This design was run with a modified .lib file in place of the original IHP SG13G2 PDK's. Gate delays, capacitances and power were changed (see the excerpt below), so these are not the results of the original IHP SG13G2. The PDK's .lef, .gds and wire RC files are unchanged.

<file path="src/rtl/mc_pkg.sv">
// Shared encodings for the multi-cycle MIPS control path: FSM states, opcodes,
// funct codes, ALU control codes and datapath mux selects.
package mc_pkg;

  localparam int unsigned STATE_W = 4;
  localparam int unsigned OP_W    = 6;
  localparam int unsigned ALU_W   = 3;
  localparam int unsigned SEL_W   = 2;

  typedef enum logic [STATE_W-1:0] {
    S_FETCH  = 4'd0,
    S_DECODE = 4'd1,
    S_MEMADR = 4'd2,
    S_MEMRD  = 4'd3,
    S_MEMWB  = 4'd4,
    S_MEMWR  = 4'd5,
    S_EXEC   = 4'd6,
    S_ALUWB  = 4'd7,
    S_BRANCH = 4'd8,
    S_ADDIEX = 4'd9,
    S_ADDIWB = 4'd10,
    S_JUMP   = 4'd11
  } state_t;

  localparam logic [OP_W-1:0] OP_RTYPE = 6'b000000;
  localparam logic [OP_W-1:0] OP_LW    = 6'b100011;
  localparam logic [OP_W-1:0] OP_SW    = 6'b101011;
  localparam logic [OP_W-1:0] OP_BEQ   = 6'b000100;
  localparam logic [OP_W-1:0] OP_ADDI  = 6'b001000;
  localparam logic [OP_W-1:0] OP_J     = 6'b000010;

  localparam logic [OP_W-1:0] FN_ADD = 6'b100000;
  localparam logic [OP_W-1:0] FN_SUB = 6'b100010;
  localparam logic [OP_W-1:0] FN_AND = 6'b100100;
  localparam logic [OP_W-1:0] FN_OR  = 6'b100101;
  localparam logic [OP_W-1:0] FN_SLT = 6'b101010;

  localparam logic [ALU_W-1:0] ALU_ADD = 3'b010;
  localparam logic [ALU_W-1:0] ALU_SUB = 3'b110;
  localparam logic [ALU_W-1:0] ALU_AND = 3'b000;
  localparam logic [ALU_W-1:0] ALU_OR  = 3'b001;
  localparam logic [ALU_W-1:0] ALU_SLT = 3'b111;

  // alu_op from the FSM to the ALU decoder
  localparam logic [SEL_W-1:0] ALUOP_ADD   = 2'b00;
  localparam logic [SEL_W-1:0] ALUOP_SUB   = 2'b01;
  localparam logic [SEL_W-1:0] ALUOP_FUNCT = 2'b10;

  localparam logic [SEL_W-1:0] SRCB_B      = 2'b00;
  localparam logic [SEL_W-1:0] SRCB_FOUR   = 2'b01;
  localparam logic [SEL_W-1:0] SRCB_IMM    = 2'b10;
  localparam logic [SEL_W-1:0] SRCB_IMM_SH = 2'b11;

  localparam logic [SEL_W-1:0] PCSRC_ALU    = 2'b00;
  localparam logic [SEL_W-1:0] PCSRC_ALUOUT = 2'b01;
  localparam logic [SEL_W-1:0] PCSRC_JUMP   = 2'b10;

endpackage

</file>
<file path="src/rtl/mc_alu_dec.sv">
// ALU decoder: maps the FSM's alu_op and the instruction funct field to alu_ctrl.
module mc_alu_dec
  import mc_pkg::*;
(
  input  logic [SEL_W-1:0] alu_op,
  input  logic [OP_W-1:0]  funct,
  output logic [ALU_W-1:0] alu_ctrl
);

  always_comb begin
    alu_ctrl = ALU_ADD;
    case (alu_op)
      ALUOP_SUB: alu_ctrl = ALU_SUB;
      ALUOP_FUNCT: begin
        case (funct)
          FN_SUB:  alu_ctrl = ALU_SUB;
          FN_AND:  alu_ctrl = ALU_AND;
          FN_OR:   alu_ctrl = ALU_OR;
          FN_SLT:  alu_ctrl = ALU_SLT;
          default: alu_ctrl = ALU_ADD;
        endcase
      end
      default: alu_ctrl = ALU_ADD;
    endcase
  end

endmodule

</file>
<file path="src/rtl/mc_control.sv">
// Multi-cycle MIPS control FSM: steps each instruction through fetch, decode,
// execute/memory and writeback, driving datapath enables and mux selects.
module mc_control
  import mc_pkg::*;
#(
  parameter bit MEM_WAIT_EN = 1'b1
) (
  input  logic               clk,
  input  logic               rst,
  input  logic [OP_W-1:0]    op,
  input  logic [OP_W-1:0]    funct,
  input  logic               zero,
  input  logic               mem_ready,
  output logic               mem_req,
  output logic               mem_write,
  output logic               iord,
  output logic               ir_write,
  output logic               reg_dst,
  output logic               mem_to_reg,
  output logic               reg_write,
  output logic               alu_src_a,
  output logic [SEL_W-1:0]   alu_src_b,
  output logic [ALU_W-1:0]   alu_ctrl,
  output logic [SEL_W-1:0]   pc_src,
  output logic               pc_en,
  output logic [STATE_W-1:0] state
);

  state_t             state_q;
  state_t             state_d;
  logic               mem_ok;
  logic               pc_write;
  logic               branch;
  logic [SEL_W-1:0]   alu_op;
  logic [ALU_W-1:0]   alu_ctrl_dec;

  // Without wait support every memory access completes in its first cycle
  assign mem_ok = !MEM_WAIT_EN || mem_ready;

  always_ff @(posedge clk or posedge rst) begin
    if (rst) state_q <= S_FETCH;
    else     state_q <= state_d;
  end

  always_comb begin
    state_d    = S_FETCH;
    mem_req    = 1'b0;
    mem_write  = 1'b0;
    iord       = 1'b0;
    ir_write   = 1'b0;
    reg_dst    = 1'b0;
    mem_to_reg = 1'b0;
    reg_write  = 1'b0;
    alu_src_a  = 1'b0;
    alu_src_b  = SRCB_B;
    alu_op     = ALUOP_ADD;
    pc_src     = PCSRC_ALU;
    pc_write   = 1'b0;
    branch     = 1'b0;

    case (state_q)
      S_FETCH: begin
        mem_req   = 1'b1;
        alu_src_b = SRCB_FOUR;
        if (mem_ok) begin
          ir_write = 1'b1;
          pc_write = 1'b1;
          state_d  = S_DECODE;
        end else begin
          state_d  = S_FETCH;
        end
      end
      S_DECODE: begin
        // Precompute the branch target into ALUOut while decoding
        alu_src_b = SRCB_IMM_SH;
        case (op)
          OP_LW, OP_SW: state_d = S_MEMADR;
          OP_RTYPE:     state_d = S_EXEC;
          OP_BEQ:       state_d = S_BRANCH;
          OP_ADDI:      state_d = S_ADDIEX;
          OP_J:         state_d = S_JUMP;
          default:      state_d = S_FETCH;
        endcase
      end
      S_MEMADR: begin
        alu_src_a = 1'b1;
        alu_src_b = SRCB_IMM;
        state_d   = (op == OP_SW) ? S_MEMWR : S_MEMRD;
      end
      S_MEMRD: begin
        mem_req = 1'b1;
        iord    = 1'b1;
        state_d = mem_ok ? S_MEMWB : S_MEMRD;
      end
      S_MEMWB: begin
        mem_to_reg = 1'b1;
        reg_write  = 1'b1;
      end
      S_MEMWR: begin
        mem_req   = 1'b1;
        mem_write = 1'b1;
        iord      = 1'b1;
        state_d   = mem_ok ? S_FETCH : S_MEMWR;
      end
      S_EXEC: begin
        alu_src_a = 1'b1;
        alu_op    = ALUOP_FUNCT;
        state_d   = S_ALUWB;
      end
      S_ALUWB: begin
        reg_dst   = 1'b1;
        reg_write = 1'b1;
      end
      S_BRANCH: begin
        alu_src_a = 1'b1;
        alu_op    = ALUOP_SUB;
        pc_src    = PCSRC_ALUOUT;
        branch    = 1'b1;
      end
      S_ADDIEX: begin
        alu_src_a = 1'b1;
        alu_src_b = SRCB_IMM;
        state_d   = S_ADDIWB;
      end
      S_ADDIWB: begin
        reg_write = 1'b1;
      end
      S_JUMP: begin
        pc_src   = PCSRC_JUMP;
        pc_write = 1'b1;
      end
      default: state_d = S_FETCH;
    endcase

    pc_en = pc_write | (branch & zero);

    // Reset kills every strobe at once, including a write still in flight
    if (rst) begin
      mem_req    = 1'b0;
      mem_write  = 1'b0;
      iord       = 1'b0;
      ir_write   = 1'b0;
      reg_dst    = 1'b0;
      mem_to_reg = 1'b0;
      reg_write  = 1'b0;
      alu_src_a  = 1'b0;
      alu_src_b  = SRCB_B;
      pc_src     = PCSRC_ALU;
      pc_en      = 1'b0;
    end
  end

  mc_alu_dec u_alu_dec (
    .alu_op   (alu_op),
    .funct    (funct),
    .alu_ctrl (alu_ctrl_dec)
  );

  assign alu_ctrl = rst ? ALU_W'(0) : alu_ctrl_dec;
  assign state    = STATE_W'(state_q);

endmodule

</file>
<file path="config.mk">
export PLATFORM = ihp-sg13g2
export DESIGN_NAME = mc_control
export DESIGN_NICKNAME = d
export VERILOG_FILES = /design/src/rtl/mc_pkg.sv /design/src/rtl/mc_alu_dec.sv /design/src/rtl/mc_control.sv
export SDC_FILE = /design/constraint.sdc
export NUM_CORES = 1
export LEC_CHECK = 0
export ABC_AREA = 1
export BUFFER_PORTS_ARGS = -buffer_cell sg13g2_buf_2
export CORE_AREA = 20 20 83 86
export DETAILED_ROUTE_END_ITERATION = 16
export DIE_AREA = 0 0 103 106
export LIB_FILES = /design/modified/sg13g2_stdcell_typ_1p20V_25C.lib
export PLACE_DENSITY_LB_ADDON = 0.12
export SYNTH_ARGS = -nofsm -noshare
export SYNTH_HDL_FRONTEND = slang
export SYNTH_HIERARCHICAL = 1
export SYNTH_SLANG_ARGS = --single-unit
</file>
<file path="constraint.sdc">
create_clock -name clk -period 1.8 [get_ports clk]
set_input_delay 0.36 -clock clk [delete_from_list [all_inputs] [get_ports clk]]
set_output_delay 0.36 -clock clk [all_outputs]
set_load 0.05 [all_outputs]
</file>
<file path="ihp-sg13g2_excerpts/config.mk">
# Some lines of ihp-sg13g2/config.mk
# The design's config.mk overrides what is set with ?=.
export DONT_USE_CELLS += \
sg13g2_lgcp_1 \
sg13g2_sighold \
sg13g2_slgcp_1 \
sg13g2_dfrbp_2
export MIN_ROUTING_LAYER    ?= Metal2
export MAX_ROUTING_LAYER    ?= Metal5
</file>
<file path="ihp-sg13g2_excerpts/tech.lef">
# Some lines of ihp-sg13g2/lef/sg13g2_tech.lef
LAYER Metal2
  TYPE ROUTING ;
  DIRECTION VERTICAL ;
  PITCH 0.48 ;
  WIDTH 0.20 ;
END Metal2
LAYER Metal3
  TYPE ROUTING ;
  DIRECTION HORIZONTAL ;
  PITCH 0.42 ;
  WIDTH 0.20 ;
END Metal3
LAYER Metal4
  TYPE ROUTING ;
  DIRECTION VERTICAL ;
  PITCH 0.48 ;
  WIDTH 0.20 ;
END Metal4
LAYER Metal5
  TYPE ROUTING ;
  DIRECTION HORIZONTAL ;
  PITCH 0.42 ;
  WIDTH 0.20 ;
END Metal5
# Some lines of ihp-sg13g2/lef/sg13g2_stdcell.lef
SITE CoreSite
  CLASS CORE ;
  SIZE 0.48 BY 3.78 ;
END CoreSite
</file>
<file path="ihp-sg13g2_excerpts/setRC.tcl">
# Some lines of ihp-sg13g2/setRC.tcl
# kohm/um and pF/um, for estimates until the routed wires are extracted.
set_layer_rc -layer Metal2 -resistance 2.53519E-03 -capacitance 1.69121E-04
set_layer_rc -layer Metal3 -resistance 1.54329E-03 -capacitance 1.82832E-04
set_layer_rc -layer Metal4 -resistance 6.31424E-04 -capacitance 1.66454E-04
set_layer_rc -layer Metal5 -resistance 6.84051E-04 -capacitance 8.57431E-05
set_wire_rc -signal -resistance 2.07259E-03 -capacitance 1.73072E-04
set_wire_rc -clock -resistance 2.48603E-03 -capacitance 1.44812E-04
</file>
<file path="ihp-sg13g2_excerpts/modified/cells.lib">
/* Modified .lib (not the original IHP SG13G2 values) */
/* Excerpt of the modified library that the flow read. Cells: for some kinds of gate, the type with
   the most total area after synthesis (run 1). Some cells of the worst setup path after layout (run
   1) are included. Delay tables are given for some arcs of that path, cut to the rows and columns
   near its slews and loads. The other tables are samples, cut to their first index points. Other
   cells, attributes and tables are omitted. */
/* /design/modified/sg13g2_stdcell_typ_1p20V_25C.lib (modified) */
library (sg13g2_stdcell_typ_1p20V_25C) {
  delay_model : table_lookup;
  capacitive_load_unit (1,pf);
  leakage_power_unit : "1pW";
  time_unit : "1ns";
  voltage_unit : "1V";
  input_threshold_pct_fall : 50;
  input_threshold_pct_rise : 50;
  nom_voltage : 1.2;
  output_threshold_pct_fall : 50;
  output_threshold_pct_rise : 50;
  slew_lower_threshold_pct_fall : 20;
  slew_lower_threshold_pct_rise : 20;
  slew_upper_threshold_pct_fall : 80;
  slew_upper_threshold_pct_rise : 80;
  power_lut_template (POWER_7x7ds1) {
    variable_1 : input_transition_time;
    variable_2 : total_output_net_capacitance;
  }
  lu_table_template (TIMING_DELAY_7x7ds1) {
    variable_1 : input_net_transition;
    variable_2 : total_output_net_capacitance;
  }
  power_lut_template (passive_POWER_7x1ds1) {
    variable_1 : input_transition_time;
  }
  cell (sg13g2_a21oi_1) {
    area : 9.072;
    cell_leakage_power : 132.793;
    pin (Y) {
      direction : "output";
      function : "!((A1*A2)+B1)";
      timing () {
        related_pin : "A1";
        timing_sense : negative_unate;
        timing_type : combinational;
        cell_rise (TIMING_DELAY_7x7ds1) {
          index_1 ("0.0186, 0.0966, 0.174");
          index_2 ("0.001, 0.0234");
          values ( \
            "0.0351826, 0.134027", \
            "0.0544859, 0.158371", \
            "0.0650524, 0.178839" \
          );
        }
      }
    }
    pin (A1) {
      direction : "input";
      capacitance : 0.00259197;
    }
    pin (A2) {
      direction : "input";
      capacitance : 0.00262256;
    }
    pin (B1) {
      direction : "input";
      capacitance : 0.00247533;
    }
  }
  cell (sg13g2_buf_2) {
    area : 9.072;
    cell_leakage_power : 341.305;
    pin (X) {
      direction : "output";
      function : "A";
      timing () {
        related_pin : "A";
        timing_sense : positive_unate;
        timing_type : combinational;
        cell_rise (TIMING_DELAY_7x7ds1) {
          index_1 ("0.0186, 0.0966");
          index_2 ("0.0468, 0.078, 0.1296");
          values ( \
            "0.140084, 0.188663, 0.268529", \
            "0.182843, 0.231368, 0.311179" \
          );
        }
      }
    }
    pin (A) {
      direction : "input";
      capacitance : 0.00301215;
    }
  }
  cell (sg13g2_dfrbpq_1) {
    area : 48.9888;
    cell_leakage_power : 592.199;
    pin (Q) {
      direction : "output";
      function : "IQ";
      timing () {
        related_pin : "CLK";
        timing_sense : non_unate;
        timing_type : rising_edge;
        cell_rise (TIMING_DELAY_7x7ds1) {
          index_1 ("0.0186, 0.0966");
          index_2 ("0.0234, 0.039");
          values ( \
            "0.225987, 0.270169", \
            "0.264896, 0.309197" \
          );
        }
      }
    }
    pin (CLK) {
      direction : "input";
      capacitance : 0.00221574;
      internal_power () {
        rise_power (passive_POWER_7x1ds1) {
          index_1 ("0.0186, 0.0966, 0.174");
          values ( \
            "0.0133666, 0.0128992, 0.0129311" \
          );
        }
      }
    }
    pin (D) {
      direction : "input";
      capacitance : 0.0011357;
    }
    pin (RESET_B) {
      direction : "input";
      capacitance : 0.00406933;
    }
    ff (IQ,IQN) {
      clear : "RESET_B'";
      clocked_on : "CLK";
      next_state : "D";
    }
  }
  cell (sg13g2_inv_1) {
    area : 5.4432;
    cell_leakage_power : 93.8748;
    pin (Y) {
      direction : "output";
      function : "!(A)";
    }
    pin (A) {
      direction : "input";
      capacitance : 0.0026954;
    }
  }
  cell (sg13g2_inv_2) {
    area : 7.2576;
    pin (Y) {
      direction : "output";
      function : "!(A)";
      timing () {
        related_pin : "A";
        timing_sense : negative_unate;
        timing_type : combinational;
        cell_fall (TIMING_DELAY_7x7ds1) {
          index_1 ("0.0966, 0.174");
          index_2 ("0.001, 0.0468");
          values ( \
            "0.0345603, 0.118421", \
            "0.0433918, 0.152702" \
          );
        }
      }
    }
    pin (A) {
      direction : "input";
      capacitance : 0.00533439;
    }
  }
  cell (sg13g2_nand2_1) {
    area : 7.2576;
    cell_leakage_power : 82.0581;
    pin (Y) {
      direction : "output";
      function : "!(A*B)";
      timing () {
        related_pin : "B";
        timing_sense : negative_unate;
        timing_type : combinational;
        cell_fall (TIMING_DELAY_7x7ds1) {
          index_1 ("0.0966, 0.174");
          index_2 ("0.001, 0.0234, 0.039");
          values ( \
            "0.0489494, 0.135349, 0.188213", \
            "0.0606564, 0.161014, 0.216482" \
          );
        }
      }
      internal_power () {
        related_pin : "B";
        rise_power (POWER_7x7ds1) {
          index_1 ("0.0186, 0.0966, 0.174");
          index_2 ("0.001, 0.0234");
          values ( \
            "0.00328004, 0.00352812", \
            "0.00302352, 0.00329922", \
            "0.00321914, 0.00319553" \
          );
        }
      }
    }
    pin (A) {
      direction : "input";
      capacitance : 0.00236646;
    }
    pin (B) {
      direction : "input";
      capacitance : 0.00244206;
    }
  }
  cell (sg13g2_nand2_2) {
    area : 10.8864;
    pin (Y) {
      direction : "output";
      function : "!(A*B)";
      timing () {
        related_pin : "A";
        timing_sense : negative_unate;
        timing_type : combinational;
        cell_fall (TIMING_DELAY_7x7ds1) {
          index_1 ("0.0186, 0.0966");
          index_2 ("0.001, 0.0468");
          values ( \
            "0.0227624, 0.105359", \
            "0.0399046, 0.139306" \
          );
        }
      }
    }
    pin (A) {
      direction : "input";
      capacitance : 0.00458513;
    }
    pin (B) {
      direction : "input";
      capacitance : 0.00468477;
    }
  }
  cell (sg13g2_nand3_1) {
    area : 9.072;
    pin (Y) {
      direction : "output";
      function : "!(A*B*C)";
      timing () {
        related_pin : "A";
        timing_sense : negative_unate;
        timing_type : combinational;
        cell_fall (TIMING_DELAY_7x7ds1) {
          index_1 ("0.0186, 0.0966, 0.174");
          index_2 ("0.001, 0.0234");
          values ( \
            "0.0360223, 0.147799", \
            "0.0569249, 0.178006", \
            "0.0702192, 0.20691" \
          );
        }
      }
    }
    pin (A) {
      direction : "input";
      capacitance : 0.00236141;
    }
    pin (B) {
      direction : "input";
      capacitance : 0.00246778;
    }
    pin (C) {
      direction : "input";
      capacitance : 0.00244292;
    }
  }
  cell (sg13g2_nor2_1) {
    area : 7.2576;
    cell_leakage_power : 156.725;
    pin (Y) {
      direction : "output";
      function : "!(A+B)";
      internal_power () {
        related_pin : "B";
        rise_power (POWER_7x7ds1) {
          index_1 ("0.0186, 0.0966, 0.174");
          index_2 ("0.001, 0.0234");
          values ( \
            "0.00242614, 0.00287993", \
            "0.00233554, 0.00260482", \
            "0.0025029, 0.0025808" \
          );
        }
      }
    }
    pin (A) {
      direction : "input";
      capacitance : 0.00310149;
    }
    pin (B) {
      direction : "input";
      capacitance : 0.00297744;
    }
  }
  cell (sg13g2_nor2b_1) {
    area : 9.072;
    pin (Y) {
      direction : "output";
      function : "!(A+!B_N)";
      timing () {
        related_pin : "B_N";
        timing_sense : positive_unate;
        timing_type : combinational;
        cell_rise (TIMING_DELAY_7x7ds1) {
          index_1 ("0.0186, 0.0966");
          index_2 ("0.001, 0.0234");
          values ( \
            "0.0496045, 0.140207", \
            "0.072746, 0.16352" \
          );
        }
      }
    }
    pin (A) {
      direction : "input";
      capacitance : 0.00298195;
    }
    pin (B_N) {
      direction : "input";
      capacitance : 0.00231125;
    }
  }
  cell (sg13g2_o21ai_1) {
    area : 9.072;
    cell_leakage_power : 149.435;
    pin (Y) {
      direction : "output";
      function : "!((A1+A2)*B1)";
      timing () {
        related_pin : "A1";
        timing_sense : negative_unate;
        timing_type : combinational;
        cell_rise (TIMING_DELAY_7x7ds1) {
          index_1 ("0.0186, 0.0966");
          index_2 ("0.001, 0.0234");
          values ( \
            "0.0588205, 0.196792", \
            "0.0839065, 0.225308" \
          );
        }
      }
    }
    pin (A1) {
      direction : "input";
      capacitance : 0.00300068;
    }
    pin (A2) {
      direction : "input";
      capacitance : 0.00297313;
    }
    pin (B1) {
      direction : "input";
      capacitance : 0.00285657;
    }
  }
  cell (sg13g2_or2_1) {
    area : 9.072;
    cell_leakage_power : 174.64;
    pin (X) {
      direction : "output";
      function : "(A+B)";
      timing () {
        related_pin : "A";
        timing_sense : positive_unate;
        timing_type : combinational;
        cell_rise (TIMING_DELAY_7x7ds1) {
          index_1 ("0.0186, 0.0966");
          index_2 ("0.001, 0.0234");
          values ( \
            "0.0360747, 0.0782982", \
            "0.0598595, 0.102418" \
          );
        }
      }
    }
    pin (A) {
      direction : "input";
      capacitance : 0.00261688;
    }
    pin (B) {
      direction : "input";
      capacitance : 0.00243495;
    }
  }
}
</file>
# results with the modified .lib
; ---- After elaboration in Yosys (flattened, before gate mapping)
; Cells that the tools add are included.
[totals]
regBits = 4
latch_bits = 0
mem_bits_rw = 0
romBits = 0
elab_cells = 67
mem_count = 0
[classes]
addsub = 0
multipliers = 0
div = 0
order_cmp = 0
n_eq_ne = 22
n_shift = 0
mux = 34
n_bitwise = 2
reduce_logical = 8
[ops]
columns = op, n
row1 = $eq 6x6->1 const B, 6
row2 = $pmux 4 s7, 1
row3 = $mux 1, 20
row4 = $pmux 4 s5, 1
row5 = $eq 4x3->1 const B, 4
row6 = $eq 4x4->1 const B, 4
row7 = $mux 3, 4
row8 = $pmux 3 s4, 1
row9 = $eq 4x2->1 const B, 2
row10 = $pmux 2 s2, 2
row11 = $eq 6x2->1 const B, 1
row12 = $eq 6x3->1 const B, 1
row13 = $eq 6x4->1 const B, 1
row14 = $logic_not 6->1, 1
row15 = $pmux 2 s3, 1
row16 = $pmux 3 s2, 1
row17 = $reduce_or 2->1, 3
row18 = $reduce_or 3->1, 2
row19 = $eq 4x1->1 const B, 1
row20 = $logic_not 4->1, 1
row21 = $mux 2, 2
row22 = $reduce_or 4->1, 1
row23 = $eq 2x1->1 const B, 1
row24 = $eq 2x2->1 const B, 1
row25 = 3 further kinds, 3

; ---- Logic depth before layout (Yosys ltp)
; Gate-level depths: netlist (run 1).
[depth]
word_depth = 5
depth_mapped = 9
ltp_nobuf = 9

; ---- Cells and area by module
; The synthesis (run 1) kept the hierarchy.
[modules_own_cells]
columns = module, n_inst, cells_per_inst, area_per_inst_um2, seq_area_each_um2
row1 = mc_control, 1, 103, 959.8, 196.0
row2 = mc_alu_dec, 1, 14, 119.8, 0.0

; ---- Worst setup path before layout (run 1)
; No wires, ideal clock.
[synth_path]
path_kind = flip-flop to output port
start = register state_q[1] (netlist: state[1])
end = output port alu_ctrl[0]
arrival_time_ns = 1.043
path_slack_ns = 0.397
path_stages_with_launch = 10
n_path_buf = 0
cell_sequence = dfrbpq_1 -> inv_2 -> nor2_2 -> nand2_2 -> nor2_1 -> nand2_1 -> nor2_2 -> nand3_1 -> nand2_1 -> nor2b_1
[synth_via]
elab_chain_cells = 5
[synth_rtl]
columns = item, line
row1 = "start, declared", mc_control.sv:29  ; state_t state_q;
row2 = "start signal, assigned", mc_control.sv:42  ; else state_q <= state_d;
row3 = $eq 4x4->1 or $eq 4x3->1 (tied branches), mc_control.sv:61  ; case (state_q)
row4 = $pmux 2 s2 (*), mc_control.sv:61
row5 = net alu_op[1], mc_control.sv:34  ; logic [SEL_W-1:0] alu_op;
row6 = $eq 2x2->1 or $eq 2x1->1 (tied branches), mc_alu_dec.sv:12  ; case (alu_op)
row7 = $pmux 3 s2 (*), mc_alu_dec.sv:12
row8 = net alu_ctrl_dec[0], mc_control.sv:35  ; logic [ALU_W-1:0] alu_ctrl_dec;
row9 = $mux 3 (*), mc_control.sv:159  ; assign alu_ctrl = rst ? ALU_W'(0) : alu_ctrl_dec;
row10 = "end, declared", mc_control.sv:23  ; output logic [ALU_W-1:0] alu_ctrl,
; Mark *: on every way through the listed nets, which the timed path passes. The rest lies on a longest branch.

; ---- Final worst setup path (run 1)
; Ends and elaborated chain as after synthesis.

; ---- Use of the excerpt's cells after synthesis (run 1)
[synth_cells_by_type]
columns = cell, n, total_area_um2
row1 = nor2_1, 31, 225.0
row2 = nand2_1, 28, 203.2
row3 = dfrbpq_1, 4, 196.0
row4 = nand3_1, 9, 81.6
row5 = inv_1, 13, 70.8
row6 = nor2b_1, 6, 54.4
row7 = a21oi_1, 5, 45.4
row8 = or2_1, 4, 36.3
row9 = inv_2, 3, 21.8
row10 = nand2_2, 1, 10.9
row11 = buf_2, 1, 9.1
row12 = o21ai_1, 1, 9.1
row13 = other types (4), 11, 116.1
row14 = total, 117, 1079.6

; ---- Worst setup path after layout (run 1), arc by arc
; Loads are pin plus wire capacitance. Wire resistance can move a delay away from a plain table lookup.
[layout_path_start]
path_kind = flip-flop to output port
launch_clk_at_ns = 0.1529
[layout_arcs]
columns = cell, pins, edge_in_out, wire_delay_in_ns, input_transition_ns, fanout, output_load_pF, cell_delay_ns
row1 = dfrbpq_1, CLK -> Q, rise -> rise, 0.0000, 0.0305, 6, 0.0288, 0.2472
row2 = inv_2, A -> Y, rise -> fall, 0.0003, 0.1251, 3, 0.0126, 0.0614
row3 = nor2_2, B -> Y, fall -> rise, 0.0001, 0.0423, 3, 0.0152, 0.0574
row4 = nand2_2, A -> Y, rise -> fall, 0.0001, 0.0594, 4, 0.0150, 0.0596
row5 = nor2_1, B -> Y, fall -> rise, 0.0001, 0.0496, 4, 0.0156, 0.0926
row6 = nand2_1, B -> Y, rise -> fall, 0.0001, 0.1002, 1, 0.0075, 0.0746
row7 = nor2_2, A -> Y, fall -> rise, 0.0001, 0.0492, 4, 0.0119, 0.0568
row8 = nand3_1, A -> Y, rise -> fall, 0.0001, 0.0458, 1, 0.0038, 0.0578
row9 = nand2_1, A -> Y, fall -> rise, 0.0000, 0.0504, 1, 0.0032, 0.0316
row10 = nor2b_1, B_N -> Y, rise -> rise, 0.0000, 0.0252, 1, 0.0036, 0.0619
row11 = buf_2, A -> X, rise -> rise, 0.0000, 0.0448, 1, 0.0530, 0.1634
[layout_path_end]
arrival_time_ns = 1.1191
t_required_ns = 1.4400
path_slack_ns = 0.3209

# results with the modified .lib
==> metrics.md, run 1 <==
| Metric | Value |
|---|---|
| Crit path buffers/inverters | `2` |
| # nets final | `173` |
| Worst slew margin relative to its limit | `93.60%` |
| Synth Net Count | `133` |
| Setup-failing EPs final | `0` |
| CP Cell Sequence | `inv_2 > nor2_2 > nand2_2 > nor2_1 > nand2_1 > nor2_2 > nand3_1 > nand2_1 > nor2b_1 > buf_2` |
| Area of the multi-input gates | `782.0 µm²` |
| Post-CTS Setup Inserts | `0` |
| Most common cell after layout, fill and taps aside | `buf_2` |
| Fin util | `37.69%` |
| Clock sink total | `4` |
| CTS Root Cell | `buf_2` |
| Post-synthesis instance total | `117` |
| Share of cells above drive strength 1 | `30.32%` |
| GRT Total Usage | `3.950%` |
| Via/cell ratio | `4.961` |
| Max VDD drop | `4418 µV` |
| Area growth, synth to finish | `31.76%` |
| Setup_tns | `0 ps` |
| CORE AREA | `0.003774 mm²` |
| Critical-path maximum fanout | `6` |
| Max-fanout violation count | `0` |
| IO Pins | `36` |
| Top Family by Delay on Critical Path | `simple AND/OR/NAND/NOR gates` |
| Leakage Power | `0.2510 µW` |
| CP Capture Type | `output pin` |
| Initial antenna violation count | `0` |
| Input/output buffers | `35` |
| Crit path max-delay cell type | `dfrbpq_1` |
| Yosys cell types | `16` |
| Clock buffer depth | `2` |
| Starting Density | `28.61%` |
| Status | `complete, no violations` |
| DR vias | `769` |
| FF-to-FF setup slack | `1050 ps` |
| Die Width | `103 µm` |
| Min-Delay Path Class | `in2reg` |
| Kind of start point of the critical path | `register` |
| Slowest Stage Delay on Critical Path | `250 ps` |
| Flip-flop count of the largest register after layout | `4` |
| Cts repair resizes | `0` |
| Worst-skew pair later-pin latency | `150 ps` |
| Non-filler cells, final | `155` |
| Max Clk Rate | `0.6761 GHz` |
| Max_cap viols | `0` |
| RSZ-0062 raised after global routing | `false` |
| Largest net degree at the start of global routing | `9` |
| Slew Viols, Final | `0` |
| Synth Register Bits | `4` |
| Dpl hpwl | `2.670 mm` |
| Reg area | `196.0 µm²` |
| Commonest non-fill, non-tap cells in the layout | `38 x buf_2, 31 x nor2_1, 28 x nand2_1` |
| Dpl cells | `152` |
| Die span in y | `106 µm` |
| Worst-margin pin slew | `160.4 ps` |
| Final period util | `82.17%` |
| N_taps | `0` |
| H-tree lvl count | `1` |
| Synthesis Warnings | `4` |
| Fin. Hold Viols | `0` |
| Drt total wl | `3.047 mm` |
| DR WL/cell | `19.66 µm` |
| WHS | `442.7 ps` |
| Die Area | `0.01092 mm²` |
| Post-CTS Hold Buffers | `0` |
| CTS tree | `done` |
| Number of fill cells | `281` |
| Clock Skew | `1.556 ps` |
| Total grt overflow | `0` |
| Final ANT Viol Nets | `0` |
| Register area share after synthesis | `18.15%` |
| DRT Pass-1 Iters | `4` |
| Detailed Route Iter0 Violations | `53` |
| Crit path DAT | `1120 ps` |
| First-pass GRT wire length | `4.752 mm` |
| DRC | `0` |
| Cts bufs inserted | `3` |
| Ant diodes | `0` |
| Critical path required time | `1440 ps` |
| Clock period minus worst slack | `1479 ps` |
| Register clock-pin slew on the reported worst setup and hold paths | `30 ps` |
| Crit path kind | `reg2out` |
| PD cells | `451.8 mW/mm²` |
| Gp weighted congestion | `0.5219` |
| FP Rows | `16` |
| Syn Area/Cell | `9.227 µm²` |
| Syn Std Cell Area | `0.001080 mm²` |
| Number of global-route vias before repair | `808` |
routing by layer:
layer / vias to the layer above / GRT usage [%] / wire, µm
Metal5: - / 0 / 0
Metal4: 0 / 0 / 0
Metal2: 330 / 10.71 / 1715
Metal3: 0 / 5.826 / 1332
Metal1: 439 / - / -
kinds of logic (layout without fill, tap and decap cells):
group	count (synthesis)	count (layout)	synth area share (%)
buffers and inverters	17	55	9.412
AND/OR/NAND/NOR	90	90	67.39
flip-flops	4	4	18.15
AO/OA/AOI/OAI	6	6	5.042
area by class of cell:
cell class	count	share of cell area [%]
Inverter	16	6.505
Timing Repair Buffer	36	22.83
Sequential cell	4	13.78
Clock buffer	3	1.913
Multi-Input combinational cell	96	54.97
final timing paths:
check                                   startpoint                 end  cells past startpoint
worst min-delay path                         op[2]  state[3]$_DFF_PP0_                      5
worst max register to register  state[0]$_DFF_PP0_  state[3]$_DFF_PP0_                      6
worst max-delay path            state[1]$_DFF_PP0_         alu_ctrl[0]                     10
max in group asynchronous                      rst  state[3]$_DFF_PP0_                      2
worst min register to register  state[1]$_DFF_PP0_  state[3]$_DFF_PP0_                      5
min in group asynchronous                      rst  state[0]$_DFF_PP0_                      2
cell usage after synthesis:
cell | instances | area share, %
nor2_1 | 31 | 21
nand2_1 | 28 | 19
inv_1 | 13 | 6.6
nand3_1 | 9 | 7.6
nor2b_1 | 6 | 5.0
a21oi_1 | 5 | 4.2
nor3_1 | 5 | 4.2
dfrbpq_1 | 4 | 18
nor2_2 | 4 | 4.0
or2_1 | 4 | 3.4
inv_2 | 3 | 2.0
buf_2 | 1 | 0.84
nand2_2 | 1 | 1.0
nand4_1 | 1 | 1.0
nor3_2 | 1 | 1.5
o21ai_1 | 1 | 0.84
where the power goes:
part           total (µW)  internal (µW)  switching [µW]
combinational         367            124             243
clock                62.3           41.8            20.3
sequential            213            186            27.7
through the flow:
step / setup WS, ps / cell area [µm²] / total power [µW]
6_report: 320.9 / 1422 / 642.6
4_1_cts: 322.1 / 1422 / 646.5
5_1_grt: 211.4 / 1422 / 682.4
3_5_place_dp: 427.8 / 1395 / 582.8
2_1_floorplan: 397.4 / 1080 / 461.4
3_3_place_gp: 424.0 / 1395 / 585.7
worst reg2reg max path, delay by kind of cell, from the launching register on:
| family | cells | stage delay, ps |
|---|---|---|
| AND/OR/NAND/NOR | 5 | 280 |
| buffers and inverters | 1 | 70 |
| flip-flops | 1 | 270 |
(Power assumes the default switching activity.)
==> run 2, diff against run 1 <==
clock period = 1.45 ns   (was 1.8 ns; I/O delays follow)
# results with the modified .lib
==> run 2 against run 1 <==
Compared with the run above: clock power is 22% higher; highest routed layer is now Metal4; via count is 3.8% higher; register-to-register slack worse by 420 ps; die area stayed put; hold slack worse by 68 ps; sequential share of layout area is 0.34 points lower; first-iteration DRC count stayed put; design area is 3.4% higher; power is 26% higher.
==> metrics.md, run 2 (same netlist as run 1, synthesis figures left out) <==
| Metric | Value |
|---|---|
| Fin util | `38.99% (+1.3 points)` |
| Clock buffer depth | `2 (unchanged)` |
| Cell count of the worst reg-to-reg path | `7 (+1)` |
| Critical-path maximum fanout | `6 (unchanged)` |
| Ant diodes | `0 (unchanged)` |
| Crit path kind | `reg2out` |
| DRT Pass-1 Iters | `4 (unchanged)` |
| FP Rows | `16 (unchanged)` |
| IO Pins | `36 (unchanged)` |
| Dpl hpwl | `2.734 mm (+2.4%)` |
| Max Clk Rate | `0.7530 GHz` |
| # nets final | `175 (+1.2%)` |
| Max_cap viols | `0 (unchanged)` |
| Setup_tns | `0 ps (unchanged)` |
| Fin. Hold Viols | `0 (unchanged)` |
| Max layer used | `Metal4` |
| Wire length on Metal3 | `1.335 mm (+0.23%)` |
| Gp weighted congestion | `0.5580 (+6.9%)` |
| Die Area | `0.01092 mm² (unchanged)` |
| GRT Total Usage | `4.123% (+0.17 points)` |
| Worst-skew pair later-pin latency | `150 ps (about the same)` |
| Setup-failing EPs final | `0 (unchanged)` |
| CTS tree | `done` |
| Max VDD drop | `7654 µV (+73%)` |
| DR WL/cell | `19.57 µm (-0.46%)` |
| FF-to-FF setup slack | `630 ps (-420 ps)` |
| Final period util | `91.59%` |
| Die Width | `103 µm (unchanged)` |
| WHS Endpoint | `state[3]$_DFF_PP0_` |
| Min-Delay Path Class | `in2reg` |
| CTS Root Cell | `buf_2` |
| Final ANT Viol Nets | `0 (unchanged)` |
| First-pass GRT wire length | `5.112 mm (+7.6%)` |
| Worst slew margin relative to its limit | `94.19% (+0.59 points)` |
| Slew Viols, Final | `0 (unchanged)` |
| Register clock-pin slew on the reported worst setup and hold paths | `30 ps (about the same)` |
| HP Start | `op[2]` |
| Starting Density | `28.61% (unchanged)` |
| Critical Path Source | `state[1]$_DFF_PP0_` |
| Clock period minus worst slack | `1328 ps` |
| Kind of start point of the critical path | `register` |
| RR Endpoint | `state[0]$_DFF_PP0_` |
| Leakage Power | `0.2539 µW (+1.1%)` |
| Metal2 WL | `1.721 mm (+0.35%)` |
| Total grt overflow | `0 (unchanged)` |
| Metal4 wire len | `16 µm (+16 µm)` |
| Cell Area, Placed | `0.001410 mm² (+1.0%)` |
| Via/cell ratio | `5.083 (+2.4%)` |
| Crit path DAT | `1040 ps (-80 ps)` |
| Initial antenna violation count | `0 (unchanged)` |
| Critical path required time | `1160 ps (-280 ps)` |
| PD cells | `549.7 mW/mm² (+22%)` |
| H-tree lvl count | `1 (unchanged)` |
| Status | `complete, no violations` |
| Commonest non-fill, non-tap cells in the layout | `36 x buf_2, 30 x nor2_1, 28 x nand2_1` |
| Max-fanout violation count | `0 (unchanged)` |
| Detailed Route Iter0 Violations | `53 (unchanged)` |
| Cts bufs inserted | `3 (unchanged)` |
| CORE AREA | `0.003774 mm² (unchanged)` |
| Design area | `0.001471 mm² (+3.4%)` |
| N_taps | `0 (unchanged)` |
| Hold path depth | `5 (unchanged)` |
| Most common cell after layout, fill and taps aside | `buf_2` |
| Input/output buffers | `35 (unchanged)` |
| RSZ-0062 raised after global routing | `true` |
| DRC | `0 (unchanged)` |
| Clock Skew | `2.071 ps (+0.5149 ps)` |
| DR vias | `798 (+3.8%)` |
| Die span in y | `106 µm (unchanged)` |
| Drt total wl | `3.072 mm (+0.82%)` |
| Number of global-route vias before repair | `871 (+7.8%)` |
| Post-CTS Setup Inserts | `0 (unchanged)` |
| Area growth, synth to finish | `36.30%` |
| Largest net degree at the start of global routing | `9 (unchanged)` |
| Design Power | `808.9 µW (+26%)` |
| R2r startpoint | `state[0]$_DFF_PP0_` |
| Flip-flop count of the largest register after layout | `4 (unchanged)` |
| Worst-margin pin slew | `145.6 ps (-14.83 ps)` |
| CP Capture Type | `output pin` |
| Share of cells above drive strength 1 | `31.21% (+0.89 points)` |
| Clock sink total | `4 (unchanged)` |
## run 2: cell count changes in the layout (fill, tap and decap cells not counted), sizes merged
cell / previous run / this run
buf: 39 / 41
## run 2: layout make-up
| type | count | area (µm²) |
|---|---|---|
| Fill cell | 261 | 2302 |
| Multi-Input combinational cell | 96 | 785.6 |
| Timing Repair Buffer | 38 | 368.3 |
| Sequential cell | 4 | 197.8 |
| Inverter | 16 | 92.53 |
| Clock buffer | 3 | 27.22 |
## run 2: how the worst max path moves through the flow
stage | endpoint | slack, ps
6_report | alu_ctrl[2] | 120
4_1_cts | alu_ctrl[0] | 4
3_3_place_gp | alu_ctrl[2] | 170
5_1_grt | alu_ctrl[0] | -3
3_5_place_dp | alu_ctrl[2] | 160
2_1_floorplan | alu_ctrl[0] | 120
## run 2: what timing repair did
action                                  CTS  global route
resized for setup                         1             5
pin swaps                                 0             0
endpoints found under the setup margin    1             3
hold buffers                              0             0
## run 2: metal layers
metal	vias up	global-route usage, %
Metal5	-	0
Metal4	0	0
Metal3	9	6.320
Metal2	346	10.85
Metal1	443	-
## run 2: through the flow
stage,hold WS [ps],setup WS [ps],instances
2_1_floorplan,430.8,117.4,117
3_3_place_gp,421.1,172.3,154
3_5_place_dp,419.1,164.4,154
4_1_cts,372.0,4.307,157
5_1_grt,399.3,-2.571,157
6_report,374.8,121.9,157
## run 2: power breakdown
part / switching (µW) / internal, µW
sequential: 25.9 / 232
clock: 23.8 / 51.8
combinational: 313 / 161
total: 363 / 445
## run 2: critical path: stages (launching register included)
cell      delay [ps]
dfrbpq_2         220
inv_2             50
nor2_2            50
nand2_2           70
nor2_2            80
nand2_1           60
nor2_2            60
nand2_1           40
o21ai_1           30
nor2b_1          100
buf_8            120
==> run 3, diff against run 2 <==
ABC_AREA = not set   (was 1)
# results with the modified .lib
==> run 3 against run 2 <==
Compared with the run above: non-clock buffer count is 4 higher; clock power is 5.9% higher; routed wire length is 5.3% higher; power is 6.3% higher; sequential share of layout area hardly changed; first-iteration DRC count is 15% higher; design area is 1.1% lower; count of clock-buffer cells in the layout stayed put; flip-flop and latch count stayed put; critical path depth is 4 lower.
==> metrics.md, run 3 <==
| Metric | Value |
|---|---|
| Clock Skew | `8.238 ps (+6.167 ps)` |
| Share of cells above drive strength 1 | `33.58% (+2.4 points)` |
| Setup-failing EPs final | `0 (unchanged)` |
| Setup_tns | `0 ps (unchanged)` |
| Initial antenna violation count | `0 (unchanged)` |
| DRT Pass-1 Iters | `4 (unchanged)` |
| RSZ-0062 raised after global routing | `false` |
| Clock sink total | `4 (unchanged)` |
| Worst slew margin relative to its limit | `92.34% (-1.9 points)` |
| Slew Viols, Final | `0 (unchanged)` |
| Syn Std Cell Area | `0.001101 mm² (+2.0%)` |
| Top Family by Delay on Critical Path | `buffers and inverters` |
| Most used cell along the critical path | `buf_2` |
| DR vias | `714 (-11%)` |
| Slowest Stage Delay on Critical Path | `250 ps (+30 ps)` |
| Worst-margin pin slew | `192.0 ps (+46.43 ps)` |
| Drt total wl | `3.234 mm (+5.3%)` |
| Detailed Route Iter0 Violations | `61 (+15%)` |
| Dpl hpwl | `2.741 mm (+0.26%)` |
| IO Pins | `36 (unchanged)` |
| Input/output buffers | `35 (unchanged)` |
| Min-Delay Path Class | `reg2reg` |
| Status | `complete, no violations` |
| Commonest cells post-synth | `16 x nor2_1, 8 x nand2b_1, 8 x nand3_1` |
| Synth area leaders | `dfrbpq_1 18%, nor2_1 11%, nand2b_1 6.6%, nand3_1 6.6%, nor2b_1 5.8%` |
| Max-fanout violation count | `0 (unchanged)` |
| GRT Total Usage | `4.084% (-0.039 points)` |
| N_taps | `0 (unchanged)` |
| Register area share after synthesis | `17.79% (-0.36 points)` |
| Non-filler cells, final | `137 (-13%)` |
| Design Power | `860.0 µW (+6.3%)` |
| Post-CTS Setup Inserts | `0 (unchanged)` |
| Yosys cell types | `30 (+14)` |
| Critical path required time | `1160 ps (about the same)` |
| Final period util | `92.62% (+1.0 points)` |
| PD cells | `591.0 mW/mm² (+7.5%)` |
| Crit path max-delay cell type | `dfrbpq_1` |
| R2r startpoint | `state[1]$_DFF_PP0_` |
| Clock period minus worst slack | `1343 ps (+14.91 ps)` |
| Via/cell ratio | `5.212 (+2.5%)` |
| Syn Area/Cell | `11.47 µm² (+24%)` |
| Die span in y | `106 µm (unchanged)` |
| CTS Root Cell | `buf_2` |
| Max VDD drop | `4262 µV (-44%)` |
| FP Rows | `16 (unchanged)` |
| H-tree lvl count | `1 (unchanged)` |
| Post-synthesis instance total | `96 (-18%)` |
| # nets final | `155 (-11%)` |
| Cts repair resizes | `0 (-1)` |
| DR WL/cell | `23.61 µm (+21%)` |
| First-pass GRT wire length | `4.917 mm (-3.8%)` |
| Setup WS pre-CTS | `257.9 ps (+93.55 ps)` |
| Synth Net Count | `112 (-16%)` |
| Fin. Hold Viols | `0 (unchanged)` |
| Register clock-pin slew on the reported worst setup and hold paths | `40 ps (about the same)` |
| Die Area | `0.01092 mm² (unchanged)` |
| CP Cell Sequence | `buf_2 > nand2b_1 > nand3b_1 > o21ai_1 > and2_1 > buf_2` |
| Leakage Power | `0.2510 µW (-1.1%)` |
| Max_cap viols | `0 (unchanged)` |
| CORE AREA | `0.003774 mm² (unchanged)` |
| Crit path kind | `reg2out` |
| Crit path buffers/inverters | `2 (unchanged)` |
| Flip-flop count of the largest register after layout | `4 (unchanged)` |
| Clock buffer depth | `2 (unchanged)` |
| Count leader, synth | `nor2_1` |
| Max Clk Rate | `0.7446 GHz (-1.1%)` |
| Area growth, synth to finish | `32.13%` |
| Synth Register Bits | `4 (unchanged)` |
| Dpl cells | `134 (-13%)` |
| DRC | `0 (unchanged)` |
| Main flop type after synthesis | `dfrbpq_1` |
| Setup ws final | `107.0 ps (-14.91 ps)` |
| CP Capture Type | `output pin` |
| Die Width | `103 µm (unchanged)` |
| Commonest non-fill, non-tap cells in the layout | `40 x buf_2, 16 x nor2_1, 8 x nand3_1` |
| Total grt overflow | `0 (unchanged)` |
| Area leader, netlist | `dfrbpq_1` |
| Gp weighted congestion | `0.5230 (-6.3%)` |
| Cts bufs inserted | `3 (unchanged)` |
| Top cell type's share of synthesized area | `17.79% (-3.0 points)` |
| Design area | `0.001455 mm² (-1.1%)` |
| CTS tree | `done` |
| Kind of start point of the critical path | `register` |
| Number of global-route vias before repair | `787 (-9.6%)` |
| HP Start | `state[3]$_DFF_PP0_` |
| Final ANT Viol Nets | `0 (unchanged)` |
| Critical-path maximum fanout | `7 (+1)` |
| Crit path DAT | `1050 ps (about the same)` |
| Cell Area, Placed | `0.001419 mm² (+0.64%)` |
| Most common cell after layout, fill and taps aside | `buf_2` |
| Post-CTS Hold Buffers | `0 (unchanged)` |
| Starting Density | `29.18% (+0.58 points)` |
| Critical Path Source | `state[1]$_DFF_PP0_` |
| Largest net degree at the start of global routing | `9 (unchanged)` |
| Worst-skew pair later-pin latency | `160 ps (about the same)` |
| Ant diodes | `0 (unchanged)` |
| Synthesis Warnings | `4 (unchanged)` |
[run 3: cell count changes in the layout (fill, tap and decap cells not counted), sizes merged, moves of 3 or more]
cell / change
nand2: -28
buf: +4
or2: -3
a21o: +4
inv: -10
nor4: +4
nand2b: +9
o21ai: +6
nor2: -18
a21oi: -3
[run 3: routing by layer]
metal   up-vias  track usage, %  wire length [µm]
Metal1      419               -                 -
Metal5        -               0                 0
Metal4        0               0                 6
Metal3        2           6.419              1391
Metal2      293           10.53              1836
[run 3: final cells by class]
| cell class | count | area (µm²) |
|---|---|---|
| Timing Repair Buffer | 42 | 372.0 |
| Multi-Input combinational cell | 82 | 827.4 |
| Fill cell | 277 | 2319 |
| Clock buffer | 3 | 27.22 |
| Inverter | 6 | 32.66 |
| Sequential cell | 4 | 196.0 |
[run 3: final timing paths]
kind | to | slack [ps] | cells after the start
worst max-delay path | reg_write | 110 | 6
worst min-delay path | state[3]$_DFF_PP0_ | 330 | 2
worst max register to register | state[0]$_DFF_PP0_ | 440 | 6
worst min register to register | state[3]$_DFF_PP0_ | 330 | 2
max in group asynchronous | state[2]$_DFF_PP0_ | 890 | 2
min in group asynchronous | state[0]$_DFF_PP0_ | 530 | 2
[run 3: per-stage QoR]
step	util, %	hold slack, ps
global route	38.56	353.0
floorplan	-	409.8
finish	38.56	329.2
detailed placement	37.60	329.2
CTS	38.32	339.9
global placement	37.60	328.0
[run 3: tightest hold or removal path: stages, from the launching register on]
cell and delay [ps]:
dfrbpq_1 220, a21oi_1 50, nor3_1 20
[run 3: cell families (layout without fill, tap and decap cells)]
kind of cell | Yosys count | after routing | share of synthesized area [%]
and+or+nand+nor | 63 | 63 | 54.04
AOI/OAI and AO/OA | 15 | 15 | 14.00
buffers and inverters | 10 | 51 | 8.567
DFF | 4 | 4 | 17.79
xor gates and xnor gates | 3 | 3 | 3.954
muxes | 1 | 1 | 1.648
[run 3: power by group]
group	total (µW)	switching (µW)	internal, µW
combinational	526	305	221
clock	80.4	28.2	52.0
sequential	254	27.7	226
